`src/rtl/umi_merger_pkg.sv`:
```
// Shared types and constants for the UMI response/request merger.
// Optional build macro UMI_MERGER_RESP_PRIO_EN is consumed by umi_merger_arb.
package umi_merger_pkg;

  localparam int UMI_EOM_BIT = 22;

  typedef enum logic [1:0] {
    IDLE_RR   = 2'd0,
    LOCK_RESP = 2'd1,
    LOCK_REQ  = 2'd2
  } arb_state_t;

  typedef enum logic {
    SRC_RESP = 1'b0,
    SRC_REQ  = 1'b1
  } src_sel_t;

endpackage

```
`src/rtl/umi_merger_arb.sv`:
```
// Two-way arbiter with EOM message locking; round-robin when idle, or fixed
// response-over-request priority when UMI_MERGER_RESP_PRIO_EN is defined.
module umi_merger_arb
  import umi_merger_pkg::*;
(
  input  logic clk,
  input  logic rst,
  input  logic resp_valid,
  input  logic req_valid,
  input  logic accept,
  input  logic eom,
  output logic grant_resp,
  output logic grant_req
);

  arb_state_t state_q, state_d;

  always_ff @(posedge clk) begin
    if (rst) begin
      state_q <= IDLE_RR;
    end else begin
      state_q <= state_d;
    end
  end

  // A non-EOM beat pins the arbiter to its source until that source's EOM.
  always_comb begin
    state_d = state_q;
    if (accept) begin
      if (eom) begin
        state_d = IDLE_RR;
      end else begin
        state_d = grant_req ? LOCK_REQ : LOCK_RESP;
      end
    end
  end

`ifndef UMI_MERGER_RESP_PRIO_EN
  src_sel_t last_q, last_d;

  always_ff @(posedge clk) begin
    if (rst) begin
      last_q <= SRC_REQ;
    end else begin
      last_q <= last_d;
    end
  end

  always_comb begin
    last_d = last_q;
    if (accept) begin
      last_d = grant_req ? SRC_REQ : SRC_RESP;
    end
  end
`endif

  always_comb begin
    grant_resp = 1'b0;
    grant_req  = 1'b0;
    if (!rst) begin
      case (state_q)
        LOCK_RESP: grant_resp = resp_valid;
        LOCK_REQ:  grant_req  = req_valid;
        default: begin
          if (resp_valid && req_valid) begin
`ifdef UMI_MERGER_RESP_PRIO_EN
            grant_resp = 1'b1;
`else
            grant_resp = (last_q == SRC_REQ);
            grant_req  = (last_q == SRC_RESP);
`endif
          end else begin
            grant_resp = resp_valid;
            grant_req  = req_valid;
          end
        end
      endcase
    end
  end

endmodule

```
`src/rtl/umi_merger.sv`:
```
// Merges a UMI response stream and a request stream onto one registered port.
// Define UMI_MERGER_RESP_PRIO_EN for fixed response priority instead of round-robin.
module umi_merger
  import umi_merger_pkg::*;
#(
  parameter int DW = 256,
  parameter int AW = 64,
  parameter int CW = 32
) (
  input  logic          clk,
  input  logic          rst,

  input  logic          umi_resp_in_valid,
  output logic          umi_resp_in_ready,
  input  logic [CW-1:0] umi_resp_in_cmd,
  input  logic [AW-1:0] umi_resp_in_dstaddr,
  input  logic [AW-1:0] umi_resp_in_srcaddr,
  input  logic [DW-1:0] umi_resp_in_data,

  input  logic          umi_req_in_valid,
  output logic          umi_req_in_ready,
  input  logic [CW-1:0] umi_req_in_cmd,
  input  logic [AW-1:0] umi_req_in_dstaddr,
  input  logic [AW-1:0] umi_req_in_srcaddr,
  input  logic [DW-1:0] umi_req_in_data,

  output logic          umi_out_valid,
  input  logic          umi_out_ready,
  output logic [CW-1:0] umi_out_cmd,
  output logic [AW-1:0] umi_out_dstaddr,
  output logic [AW-1:0] umi_out_srcaddr,
  output logic [DW-1:0] umi_out_data
);

  logic          grant_resp, grant_req, grant_valid;
  logic          out_free, load;
  logic [CW-1:0] sel_cmd;
  logic [AW-1:0] sel_dstaddr, sel_srcaddr;
  logic [DW-1:0] sel_data;

  logic          out_valid_q, out_valid_d;
  logic [CW-1:0] out_cmd_q, out_cmd_d;
  logic [AW-1:0] out_dstaddr_q, out_dstaddr_d;
  logic [AW-1:0] out_srcaddr_q, out_srcaddr_d;
  logic [DW-1:0] out_data_q, out_data_d;

  umi_merger_arb u_arb (
    .clk        (clk),
    .rst        (rst),
    .resp_valid (umi_resp_in_valid),
    .req_valid  (umi_req_in_valid),
    .accept     (load),
    .eom        (sel_cmd[UMI_EOM_BIT]),
    .grant_resp (grant_resp),
    .grant_req  (grant_req)
  );

  assign grant_valid       = grant_resp | grant_req;
  assign out_free          = !out_valid_q | umi_out_ready;
  assign load              = out_free & grant_valid;
  assign umi_resp_in_ready = grant_resp & out_free;
  assign umi_req_in_ready  = grant_req & out_free;

  always_comb begin
    sel_cmd     = grant_req ? umi_req_in_cmd     : umi_resp_in_cmd;
    sel_dstaddr = grant_req ? umi_req_in_dstaddr : umi_resp_in_dstaddr;
    sel_srcaddr = grant_req ? umi_req_in_srcaddr : umi_resp_in_srcaddr;
    sel_data    = grant_req ? umi_req_in_data    : umi_resp_in_data;
  end

  // Payload only moves on load, so it stays stable while stalled.
  always_comb begin
    out_valid_d   = out_valid_q;
    out_cmd_d     = out_cmd_q;
    out_dstaddr_d = out_dstaddr_q;
    out_srcaddr_d = out_srcaddr_q;
    out_data_d    = out_data_q;
    if (load) begin
      out_valid_d   = 1'b1;
      out_cmd_d     = sel_cmd;
      out_dstaddr_d = sel_dstaddr;
      out_srcaddr_d = sel_srcaddr;
      out_data_d    = sel_data;
    end else if (umi_out_ready) begin
      out_valid_d = 1'b0;
    end
  end

  always_ff @(posedge clk) begin
    if (rst) begin
      out_valid_q   <= 1'b0;
      out_cmd_q     <= '0;
      out_dstaddr_q <= '0;
      out_srcaddr_q <= '0;
      out_data_q    <= '0;
    end else begin
      out_valid_q   <= out_valid_d;
      out_cmd_q     <= out_cmd_d;
      out_dstaddr_q <= out_dstaddr_d;
      out_srcaddr_q <= out_srcaddr_d;
      out_data_q    <= out_data_d;
    end
  end

  assign umi_out_valid   = out_valid_q;
  assign umi_out_cmd     = out_cmd_q;
  assign umi_out_dstaddr = out_dstaddr_q;
  assign umi_out_srcaddr = out_srcaddr_q;
  assign umi_out_data    = out_data_q;

endmodule

```
`config.mk`:
```
export PLATFORM = ihp-sg13g2
export DESIGN_NAME = umi_merger
export DESIGN_NICKNAME = d
export VERILOG_FILES = /design/src/rtl/umi_merger_pkg.sv /design/src/rtl/umi_merger_arb.sv /design/src/rtl/umi_merger.sv
export SDC_FILE = /design/constraint.sdc
export NUM_CORES = 1
export LEC_CHECK = 0
export ABC_CLOCK_PERIOD_IN_PS = 1080
export BUFFER_PORTS_ARGS = -buffer_cell sg13g2_buf_4
export CAP_MARGIN = 20
export CELL_PAD_IN_SITES_DETAIL_PLACEMENT = 1
export CELL_PAD_IN_SITES_GLOBAL_PLACEMENT = 2
export CORE_MARGIN = 24
export CORE_UTILIZATION = 26
export CTS_CLUSTER_DIAMETER = 80
export CTS_CLUSTER_SIZE = 7
export DETAILED_ROUTE_END_ITERATION = 6
export GPL_TIMING_DRIVEN = 0
export PLACE_DENSITY_LB_ADDON = 0.1
export SYNTH_ARGS = -nofsm -noshare
export SYNTH_HDL_FRONTEND = slang
export SYNTH_SLANG_ARGS = --single-unit
```
`constraint.sdc`:
```
create_clock -name clk -period 1.08 [get_ports clk]
set_input_delay 0.054 -clock clk [delete_from_list [all_inputs] [get_ports clk]]
set_output_delay 0.054 -clock clk [all_outputs]
set_load 0.05 [all_outputs]
```
Word-level counts from Yosys, hierarchy flattened. Cells that the tools add are included. Widths: inputs -> output; s select.

Bits in registers: 420. Input port bits: 837. Output and inout bits: 419. Logic and storage cells: 33.

Equal/unequal tests: 2. Multiplexer cells: 15. Bitwise gates (word level): 6. Reduce and logical (&&, ||, !) cells: 3.

Operators with widths (number): $mux 256 (1); $mux 64 (2); $mux 32 (1); $mux 1 (7); $mux 2 (2); $pmux 1 s2 (2); $and 1x1->1 (3); $eq 2x1->1 const B (1); $eq 2x2->1 const B (1); $or 1x1->1 (2); $reduce_bool 2->1 (1); $logic_and 1x1->1 (1); $logic_not 1->1 (1); $not 1->1 (1).

Logic depth before layout (Yosys ltp). Gate-level depths: netlist of the first run.

Depth in word-level cells: 7. Depth in mapped cells: 10. Gate-level depth less buffers: 5.

By module. Synthesis of the first run repeated with hierarchy kept, for this count alone.

Cell total of the unflattened synthesis: 2400. Area total of the unflattened synthesis: 48404.5 um^2.

By module, submodules not included: umi_merger (instances 1, cells an instance 2373, area an instance 48016.3 um^2, seq. area each 20428.3 um^2); umi_merger_arb (instances 1, cells an instance 27, area an instance 388.2 um^2, seq. area each 147.0 um^2).

Worst setup path after synthesis of the first run. Ideal clock, no wire load.

Path kind: reg-to-reg. From: register out_valid_q (netlist: umi_out_valid). To: register out_dstaddr_q[22] (netlist: umi_out_dstaddr[22]). Setup time: 0.138 ns. Arrival time: 1.130 ns. Data required time: 0.942 ns. Slack: -0.188 ns. Cell stages (with the launch flop): 9. Clock period less this slack: 1.268 ns. Cell sequence: dfrbpq_1 nor2b_1 nor4_2 a22oi_1 buf_8 buf_16 buf_16 buf_8 a221oi_1.

Word-level cells in the longest chain between the ends: 3.

RTL lines: from (decl) (RTL line umi_merger.sv:41) `logic out_valid_q, out_valid_d;`; from (signal assigned) (RTL line umi_merger.sv:97) `out_valid_q <= out_valid_d;`; $logic_not 1->1 (RTL line umi_merger.sv:59) `assign out_free = !out_valid_q | umi_out_ready;`; $or 1x1->1 (RTL line umi_merger.sv:59); $and 1x1->1 (RTL line umi_merger.sv:60) `assign load = out_free & grant_valid;`; to (signal assigned) (RTL line umi_merger.sv:99) `out_dstaddr_q <= out_dstaddr_d;`; to (decl) (RTL line umi_merger.sv:43) `logic [AW-1:0] out_dstaddr_q, out_dstaddr_d;`.

Every way passes these cells. A chain may end at the register's enable or synchronous reset.

Worst setup path in the final report of the first run.
From: register u_arb.state_q[1]. To: register u_arb.state_q[1].

Word-level cells in the longest chain between the ends: 5. Elaborated cells between the ends (all ways): 11. Classes of those cells: eq/ne (2); mux (7); bitwise (2).

RTL lines: from (decl) (RTL line umi_merger_arb.sv:16) `arb_state_t state_q, state_d;`; from (signal assigned) (RTL line umi_merger_arb.sv:22) `state_q <= state_d;`; $eq 2x2->1 / $eq 2x1->1 (equally long branches) (RTL line umi_merger_arb.sv:61) `case (state_q)`; $pmux 1 s2 (RTL line umi_merger_arb.sv:61); $mux 1 (RTL line umi_merger_arb.sv:60) `if (!rst) begin`; $mux 2, or another cell as far along (RTL line umi_merger_arb.sv:33) `state_d = grant_req ? LOCK_REQ : LOCK_RESP;`; $mux 2 / $and 1x1->1 (equally long branches) (RTL line umi_merger_arb.sv:30, umi_merger.sv:60).

Parallel ways exist; a longest one is shown, timed or not.

==> flow_metrics.py, run 1 <==
metrics = {
    "layout": {
        "drive_above_1_share": 0.3872,
        "mostFrequentLayoutCells": "buf_4 (1,338), dlygate4sd3_1 (834), inv_1 (423)",
        "multi_input_area_sq_um": 14460,
        "layout_commonest_cell": "buf_4",
        "syn_to_final_growth_pct": 125.6,
        "fillers": 9351,
        "finalNetCount": 6142,
        "regArea_sq_um": 20580,
        "utilization": 0.5912,
    },
    "sta": {
        "min_period_ps": 1914,
        "hold_viol": 0,
        "timing.final.crit_share": 1.772,
        "clock_skew_ps": 14.80,
        "finalMaxSlewViolations": 0,
        "drv_fanout": 1,
        "whs_ps": 59.97,
        "rsz0062_at_grt": "true",
        "worst_slack_ps": -833.9,
        "max_freq_ghz": 0.5225,
        "max_slew_margin": 0.8489,
        "tightest_slew_ps": 378.9,
        "finalSetupViolCount": 422,
    },
    "placement": {
        "gp_congestion": 0.6491,
        "dpl.hpwl_mm": 172.7,
        "portBuffers": 1254,
    },
    "outcome": {
        "violations": "fanout limit, setup timing",
        "outcome": "finished, violations left",
    },
    "clocking": {
        "cts.path.max_buffers": 3,
        "h-tree-depth": 4,
        "cts.clk_slew.worst_paths_ps": 20,
        "root_buffer": "buf_16",
        "cts_tree": "built",
        "clk_latency_ps": 350,
        "clock_sinks": 420,
        "cts_buffers": 81,
    },
    "global_route": {
        "grt_pass1_vias": 31705,
        "grt-ovfl-total": 0,
        "track_usage": 0.1456,
        "antenna_found_initial": 16,
        "grt_max_degree": 17,
        "grt_pass1_wl_mm": 304.0,
    },
    "setup_path": {
        "cp-start-kind": "flip-flop",
        "cp_cell_sequence": "buf_1 -> buf_1 -> buf_1 -> buf_1 -> buf_1 -> buf_1 -> buf_1 -> buf_1 -> buf_1 -> buf_1 -> buf_1 -> buf_1 -> buf_1 -> buf_1 -> buf_1 -> buf_1 -> buf_1 -> buf_1 -> buf_2 -> nand2_1 -> a21oi_1",
        "cp_common_cell": "buf_1",
        "crit_arrival_ps": 2110,
        "criticalPathCategory": "reg2reg",
        "cpMaxStageDelayCell": "dfrbpq_1",
        "endpoint_kind": "flip-flop",
        "cpPeakStageDelay_ps": 210,
        "rr_worst_depth": 21,
        "cp_max_fo": 3,
        "worstPathRequired_ps": 1280,
    },
    "pwr": {
        "intPower_mw": 42.82,
        "p_seq_frac": 0.415,
        "p_per_area_nw_per_um2": 631.0,
        "worst_ir_drop_vdd_uv": 44540,
        "power_switching_mw": 14.06,
        "power.leakage_nw": 4503,
        "clock_power_share": 0.302,
        "p_comb_frac": 0.283,
        "switching_share": 0.2472,
    },
    "floorplanning": {
        "std_cell_rows": 103,
        "core_area_sq_um": 152500,
        "dieArea_sq_um": 193700,
        "die_y_um": 440.1,
        "die_x_um": 440.1,
        "io_pins": 1256,
        "initial_core_util": 0.2621,
        "tapCellCount": 0,
    },
    "synthesis": {
        "synth.avg_cell_area_sq_um": 17.02,
        "yosys.cell_types.count": 24,
        "ys_seq_elements": 420,
        "ys_seq_area_frac": 0.5148,
        "syn_area_sq_um": 39970,
        "yosys_warnings": 1,
        "syn_inst": 2349,
    },
    "route": {
        "route.vias.total": 30126,
        "drt_iter0_markers": 2179,
        "firstDrtPassIters": 5,
        "via_per_inst": 5.663,
        "ant_nets": 0,
        "post_drt_wl_per_cell_um": 43.21,
        "drc": 0,
        "routed_wl_mm": 229.9,
    },
    "flow_run": {
        "drv_cap": 0,
    },
    "hold_path": {
        "worstHoldPathCells": 3,
        "hold_class": "in2reg",
    },
}
## cells in the mapped netlist (all sizes together)
cell,number,share of area
dfrbpq,420,0.51
or2,1,0.00023
a221oi,415,0.15
and2,3,0.00068
nand3,1,0.00023
a21o,3,0.00095
nand3b,1,0.00032
buf,236,0.10
nor2,2,0.00036
nor2b,3,0.00086
inv,419,0.057
nand2,418,0.076
nor4,1,0.00054
o21ai,1,0.00023
a22oi,2,0.00054
nand2b,2,0.00045
tiehi,1,0.00018
or3,1,0.00032
a21oi,419,0.095
## per-layer routing
| layer | track usage | share of wire | wire length [um] |
|---|---|---|---|
| Metal5 | 0.0001389 | 0.0024 | 554 |
| Metal4 | 0.008625 | 0.042 | 9604 |
| Metal2 | 0.3456 | 0.51 | 117000 |
| Metal3 | 0.2385 | 0.45 | 102800 |
## worst paths after layout
path | startpoint | to | slack, ps
worst max register to register | u_arb.state_q[1] | u_arb.state_q[1] | -830
worst min register to register | umi_out_data[54] | umi_out_data[54] | 300
worst min-delay path | rst | umi_out_cmd[12] | 60
worst max-delay path | u_arb.state_q[1] | u_arb.state_q[1] | -830
## worst max-delay path: cells and delay by family, from the launching register on
family                 cells  cell delay, ps
buffers and inverters     19            1400
DFF                        1             210
AOI/OAI and AO/OA          1             100
and+or+nand+nor            1              50
## power groups by stage
stage                     Combinational (mW)  Sequential, mW  Clock (mW)
after floorplan                         2.91            26.0           0
after CTS                               14.3            23.5        17.3
after global placement                  10.4            23.6           0
after global routing                    16.8            23.7        17.9
after detailed placement                10.8            23.7           0
final                                   16.1            23.6        17.2
## repair_timing
item | CTS | global route
endpoints found under the setup margin | 422 | 422
hold buffers | 834 | 0
endpoints found under the hold margin | 419 | 0
pin swaps | 158 | 251
gates cloned | 0 | 0
resized for setup | 569 | 503
setup buffers | 58 | 106
## through the flow
step	worst slack, ps	power (mW)	instance area [sq um]	TNS, ps	instances
global route	-989.9	58.40	90140	-238990	5318
global placement	-313.5	34.07	61220	-110980	4022
floorplan	-126.5	28.93	43010	-39530	2768
detailed placement	-1472	34.44	62890	-434250	4252
finish	-833.9	56.89	90160	-196870	5320
CTS	-578.4	55.13	84940	-181050	5231
## flip-flops by register name, summed over array words and instances, names as in the netlist
signal / cells
u_arb.last_q: 1
u_arb.state_q: 2
umi_out_cmd: 32
umi_out_data: 256
umi_out_dstaddr: 64
umi_out_srcaddr: 64
umi_out_valid: 1
## kinds of logic (layout without fill, tap and decap cells)
group	Yosys count	count (layout)	share of synthesized area
AOI/OAI and AO/OA	840	840	0.2475
buffers and inverters	655	3202	0.1576
DFF	420	420	0.5148
other	1	425	0.0001816
and+or+nand+nor	433	433	0.07989
## cell type report
type | instances | share of cell area
Inverter | 419 | 0.02530
Timing Repair Buffer | 2476 | 0.4529
Sequential cell | 420 | 0.2283
Clock inverter | 7 | 0.0005233
Antenna cell | 5 | 0.0003019
Multi-Input combinational cell | 1273 | 0.1604
Tie cell | 420 | 0.03381
Clock buffer | 86 | 0.04236
Buffer | 214 | 0.05619
Power figures use the tool's default switching activity.
==> run 2, diff against run 1 <==
--- a/config.mk
+++ b/config.mk
@@ -5,6 +5,7 @@
 export SDC_FILE = /design/constraint.sdc
 export NUM_CORES = 1
 export LEC_CHECK = 0
+export ABC_AREA = 1
 export ABC_CLOCK_PERIOD_IN_PS = 1080
 export BUFFER_PORTS_ARGS = -buffer_cell sg13g2_buf_4
 export CAP_MARGIN = 20
==> flow_metrics.py, run 2 <==
metrics = {
    "floorplanning": {
        "io_pins": 1256,
        "std_cell_rows": 113,
        "die_y_um": 479.4,
        "die_x_um": 479.4,
        "tapCellCount": 0,
        "initial_core_util": 0.2628,
        "dieArea_sq_um": 229800,
        "core_area_sq_um": 184100,
    },
    "setup_path": {
        "endpoint_kind": "flip-flop",
        "cp_cell_sequence": "inv_4 -> nor2_2 -> nor3_2 -> nand2_2 -> buf_8 -> buf_16 -> buf_16 -> buf_16 -> buf_16 -> buf_16 -> buf_8 -> o21ai_1 -> nor2_1 -> nor2_1",
        "criticalPathCategory": "reg2reg",
        "cpMaxStageDelayCell": "o21ai_1",
        "cp-start-kind": "flip-flop",
        "cp_max_fo": 8,
        "cp_common_cell": "buf_16",
        "rrSetupSlack_ps": -460,
        "cpPeakStageDelay_ps": 230,
        "worstPathRequired_ps": 1300,
        "crit_arrival_ps": 1760,
    },
    "outcome": {
        "violations": "fanout limit, setup timing",
        "outcome": "finished, violations left",
    },
    "pwr": {
        "power_switching_mw": 16.94,
        "worst_ir_drop_vdd_uv": 28940,
        "p_comb_frac": 0.321,
        "clock_power_share": 0.304,
        "switching_share": 0.2640,
        "power.leakage_nw": 5786,
        "intPower_mw": 47.24,
        "p_per_area_nw_per_um2": 641.4,
        "p_seq_frac": 0.375,
    },
    "placement": {
        "place_area_sq_um": 71940,
        "portBuffers": 1254,
        "gp_congestion": 0.6292,
        "dp_slack_ps": -1494,
        "dpl.hpwl_mm": 192.2,
        "dp.cells": 5590,
    },
    "clocking": {
        "root_buffer": "buf_16",
        "cts_tree": "built",
        "clk_latency_ps": 350,
        "h-tree-depth": 4,
        "cts_buffers": 83,
        "cts.clk_slew.worst_paths_ps": 20,
        "clock_sinks": 420,
        "cts.path.max_buffers": 3,
    },
    "layout": {
        "mostFrequentLayoutCells": "buf_4 (1,325), nand2_1 (803), dlygate4sd3_1 (752)",
        "num_antenna_cells": 0,
        "fillers": 12140,
        "final_cells": 6628,
        "final_area_sq_um": 100100,
        "utilization": 0.5435,
        "layout_commonest_cell": "buf_4",
        "finalNetCount": 7432,
        "drive_above_1_share": 0.3366,
        "syn_to_final_growth_pct": 106.8,
        "largest_reg_flops": 256,
    },
    "synthesis": {
        "synth_common_cells": "nand2_1 (839), nor2_1 (725), dfrbpq_1 (420)",
        "yosys.cell_types.count": 21,
        "synth.avg_cell_area_sq_um": 13.28,
        "syn_inst": 3644,
        "synth_top_flop_cell": "dfrbpq_1",
        "yosysMostFrequentCell": "nand2_1",
        "synth_top_area_frac": 0.4252,
        "yosys.area.top_type": "dfrbpq_1",
        "syn_area_sq_um": 48390,
        "ys_seq_elements": 420,
        "yosys_warnings": 1,
        "ys_seq_area_frac": 0.4252,
        "synth_area_leaders": "dfrbpq_1 (43%), nand2_1 (13%), nand3b_1 (11%)",
    },
    "route": {
        "wl_metal3_mm": 110.2,
        "ant_nets": 0,
        "firstDrtPassIters": 5,
        "routed_wl_mm": 253.1,
        "wl_metal2_mm": 133.6,
        "post_drt_wl_per_cell_um": 38.18,
        "drt_iter0_markers": 2111,
        "route.vias.total": 34879,
        "via_per_inst": 5.262,
        "wl_metal4_mm": 8.932,
        "drc": 0,
    },
    "global_route": {
        "grt_pass1_vias": 36576,
        "grt_max_degree": 17,
        "track_usage": 0.1362,
        "antenna_found_initial": 2,
        "grt-ovfl-total": 0,
        "grt_pass1_wl_mm": 337.0,
    },
    "sta": {
        "timing.final.crit_share": 1.422,
        "worst_slack_ps": -455.4,
        "hold_viol": 0,
        "min_period_ps": 1535,
        "clock_skew_ps": 9.886,
        "drv_fanout": 1,
        "finalSetupViolCount": 422,
        "max_freq_ghz": 0.6513,
        "rsz0062_at_grt": "true",
        "finalMaxSlewViolations": 0,
        "max_slew_margin": 0.8702,
        "tightest_slew_ps": 325.4,
    },
    "flow_run": {
        "drv_cap": 0,
    },
    "hold_path": {
        "hold_class": "in2reg",
    },
}
[run 2: changes by cell type after synthesis, moves of 6 or more]
cell	delta
buf_4	-16
o21ai_1	+414
buf_2	+98
nand3b_1	+415
nand2_1	+421
buf_8	-45
nor2_1	+723
a221oi_1	-415
a21oi_1	-416
buf_1	+6
nor2_2	+110
[run 2: cells by family after synthesis]
family	after synthesis	share of synthesized area
AND/OR/NAND/NOR	2102	0.3710
buffers and inverters	703	0.1252
flip-flops	420	0.4252
AO/OA/AOI/OAI	418	0.07837
other	1	0.0001500
[run 2: final cells by class]
type,instances,area [sq um],share of cell area
clock buffer,100,4514,0.04511
inverter,422,2335,0.02334
timing repair buffer,2467,41060,0.4104
multi-input combinational,2520,22480,0.2246
buffer,261,5929,0.05926
sequential,420,20580,0.2057
tie,420,3048,0.03046
clock inverter,18,117.9,0.001179
[run 2: critical path, delay by kind of cell (launching register included)]
kind	cells	cell delay [ps]
compound gates	1	230
buf+inv	8	600
flops	1	190
simple gates	5	360
[run 2: final timing paths]
kind	startpoint	endpoint	cells past startpoint
hold reg to reg	umi_out_cmd[22]	umi_out_cmd[22]	2
setup reg to reg	u_arb.state_q[0]	umi_out_data[161]	14
setup / recovery	u_arb.state_q[0]	umi_out_data[161]	14
hold / removal	umi_resp_in_srcaddr[4]	umi_out_srcaddr[4]	5
[run 2: timing repair]
| action | CTS | global route |
|---|---|---|
| endpoints found under the setup margin | 422 | 422 |
| hold endpoints to repair | 388 | 0 |
| gates cloned | 0 | 0 |
| hold buffers | 752 | 0 |
| setup buffers | 98 | 99 |
| resized for setup | 672 | 464 |
| pin swaps | 202 | 345 |
[run 2: stage by stage]
stage          hold slack, ps  setup TNS, ps  power (mW)
2_1_floorplan           188.6          -7540       32.25
3_3_place_gp            237.4        -115340       38.88
3_5_place_dp            239.1        -404410       39.46
4_1_cts                 1.159        -149400       62.85
5_1_grt                 4.882        -187590       66.41
6_report                49.85        -140210       64.19
[run 2: layer usage]
metal	part of all wire	up-vias	track usage
Metal2	0.53	16862	0.3314
Metal1	-	17152	-
Metal4	0.035	22	0.006399
Metal5	0.0014	-	0
Metal3	0.44	843	0.2181
[run 2: power by group through the flow]
| stage | clock [mW] | combinational, mW | sequential [mW] |
|---|---|---|---|
| after global routing | 20.4 | 21.8 | 24.2 |
| after CTS | 19.7 | 19.1 | 24.1 |
| final | 19.5 | 20.6 | 24.1 |
| after detailed placement | 0 | 15.2 | 24.2 |
| after floorplan | 0 | 5.25 | 27.0 |
| after global placement | 0 | 14.7 | 24.1 |
==> run 3, diff against run 2 <==
--- a/config.mk
+++ b/config.mk
@@ -18,6 +18,7 @@
 export DETAILED_ROUTE_END_ITERATION = 6
 export GPL_TIMING_DRIVEN = 0
 export PLACE_DENSITY_LB_ADDON = 0.1
+export RECOVER_POWER = 25
 export SYNTH_ARGS = -nofsm -noshare
 export SYNTH_HDL_FRONTEND = slang
 export SYNTH_SLANG_ARGS = --single-unit
==> constraint.sdc (replaced) <==
create_clock -name clk -period 1.08 [get_ports clk]
set_input_delay 0.054 -clock clk [delete_from_list [all_inputs] [get_ports clk]]
set_output_delay 0.054 -clock clk [all_outputs]
set_load 0.02 [all_outputs]
==> flow_metrics.py, run 3 (synthesized netlist as in run 2, its figures left out) <==
metrics = {
    "layout": {
        "layout_commonest_cell": "buf_4",
        "mostFrequentLayoutCells": "buf_4 (1,234), nand2_1 (830), dlygate4sd3_1 (779)",
        "drive_above_1_share": 0.3024,
        "final_area_sq_um": 96170,
        "fillers": 12466,
        "finalNetCount": 7411,
        "final_cells": 6608,
        "syn_to_final_growth_pct": 98.76,
        "largest_reg_flops": 256,
    },
    "floorplanning": {
        "die_x_um": 479.4,
        "io_pins": 1256,
        "dieArea_sq_um": 229800,
        "die_y_um": 479.4,
        "tapCellCount": 0,
        "core_area_sq_um": 184100,
        "std_cell_rows": 113,
        "initial_core_util": 0.2628,
    },
    "global_route": {
        "track_usage": 0.1356,
        "grt_pass1_wl_mm": 336.3,
        "grt_max_degree": 17,
        "grt_pass1_vias": 36693,
        "grt-ovfl-total": 0,
        "antenna_found_initial": 3,
    },
    "setup_path": {
        "crit_arrival_ps": 1770,
        "cp_cell_sequence": "inv_4 -> nor2_2 -> nor3_2 -> nand2_2 -> buf_8 -> buf_16 -> buf_16 -> buf_16 -> buf_16 -> buf_1 -> buf_16 -> buf_16 -> o21ai_1 -> nor2_2 -> nor2_2",
        "worstPathRequired_ps": 1310,
        "cp_max_fo": 8,
        "cp-start-kind": "flip-flop",
        "cpPeakStageDelay_ps": 190,
        "critPathLaunch": "u_arb.state_q[0]",
        "cp_common_cell": "buf_16",
        "criticalPathCategory": "reg2reg",
        "cpMaxStageDelayCell": "dfrbpq_2",
        "r2r_start": "u_arb.state_q[0]",
        "endpoint_kind": "flip-flop",
    },
    "clocking": {
        "root_buffer": "buf_16",
        "cts.clk_slew.worst_paths_ps": 20,
        "clock_sinks": 420,
        "cts.path.max_buffers": 3,
        "clk_latency_ps": 350,
        "cts_buffers": 83,
        "h-tree-depth": 4,
        "cts_tree": "built",
    },
    "route": {
        "drt_iter0_markers": 2020,
        "via_per_inst": 5.228,
        "firstDrtPassIters": 5,
        "post_drt_wl_per_cell_um": 37.85,
        "routed_wl_mm": 250.1,
        "route.vias.total": 34544,
        "drc": 0,
        "ant_nets": 0,
    },
    "sta": {
        "max_freq_ghz": 0.6485,
        "clock_skew_ps": 13.47,
        "timing.final.crit_share": 1.428,
        "finalMaxSlewViolations": 0,
        "finalSetupViolCount": 422,
        "worst_slack_ps": -462.0,
        "fin_setup_tns_ps": -151640,
        "max_slew_margin": 0.8817,
        "min_period_ps": 1542,
        "drv_fanout": 1,
        "tightest_slew_ps": 296.7,
        "hold_viol": 0,
        "rsz0062_at_grt": "true",
    },
    "outcome": {
        "outcome": "finished, violations left",
        "violations": "fanout limit, setup timing",
    },
    "hold_path": {
        "hold_class": "in2reg",
        "min-delay-start": "umi_resp_in_data[9]",
    },
    "flow_run": {
        "drv_cap": 0,
    },
    "placement": {
        "dp_slack_ps": -1698,
        "portBuffers": 1254,
        "dpl.hpwl_mm": 194.2,
        "gp_congestion": 0.6317,
        "dp.cells": 5590,
        "place_area_sq_um": 71760,
    },
    "pwr": {
        "worst_ir_drop_vdd_uv": 18100,
        "p_per_area_nw_per_um2": 633.9,
        "power.leakage_nw": 5916,
    },
}
==> run 3: metrics by stage <==
stage                     utilization  hold slack (ps)  power [mW]
after floorplan                     -            188.6       30.23
after global placement         0.3790            225.4       36.77
after detailed placement       0.3897            228.5       37.33
after CTS                      0.5155           0.4554       60.74
after global routing           0.5223            2.082       63.13
final                          0.5223            35.25       60.96
==> run 3: critical path, delay by kind of cell, from the launching register on <==
kind / cells / cell delay, ps
AO/OA/AOI/OAI: 1 / 150
buffers and inverters: 9 / 700
flip-flops: 1 / 190
AND/OR/NAND/NOR: 5 / 370
==> run 3: area by class of cell <==
type | count | area [sq um] | share of cell area
repair buffers | 2434 | 38030 | 0.3954
clock inverters | 16 | 101.6 | 0.001057
clock buffers | 102 | 4567 | 0.04749
diodes | 1 | 5.443 | 0.00005660
multi-input cells | 2520 | 22200 | 0.2308
tie cells | 420 | 3048 | 0.03170
inverters | 422 | 2335 | 0.02428
flip-flops and latches | 420 | 20580 | 0.2140
plain buffers | 273 | 5307 | 0.05518
==> run 3: final timing paths <==
check / to / slack [ps] / depth (start not counted)
max: umi_out_dstaddr[31] / -460 / 15
min: umi_out_data[9] / 40 / 5
max reg2reg: umi_out_dstaddr[31] / -460 / 15
min reg2reg: umi_out_cmd[22] / 330 / 2
==> run 3: repair_timing <==
item / CTS / global route
hold endpoints to repair: 395 / 0
hold buffers: 779 / 0
resized for setup: 658 / 204
pin swaps: 217 / 210
setup buffers: 94 / 44
endpoints found under the setup margin: 422 / 422
==> run 3: where the power goes <==
| part | switching, mW | internal, mW | total [mW] |
|---|---|---|---|
| clock | 6.11 | 13.6 | 19.7 |
| sequential | 0.616 | 23.5 | 24.1 |
| combinational | 8.00 | 9.23 | 17.2 |
| total | 14.7 | 46.2 | 61.0 |
==> run 3: metal layers <==
layer   wire length [um]  global-route usage  vias up
Metal5                97                   0        -
Metal2            129600              0.3274    16592
Metal3            110500              0.2191      846
Metal1                 -                   -    17098
Metal4              9924            0.006471        8
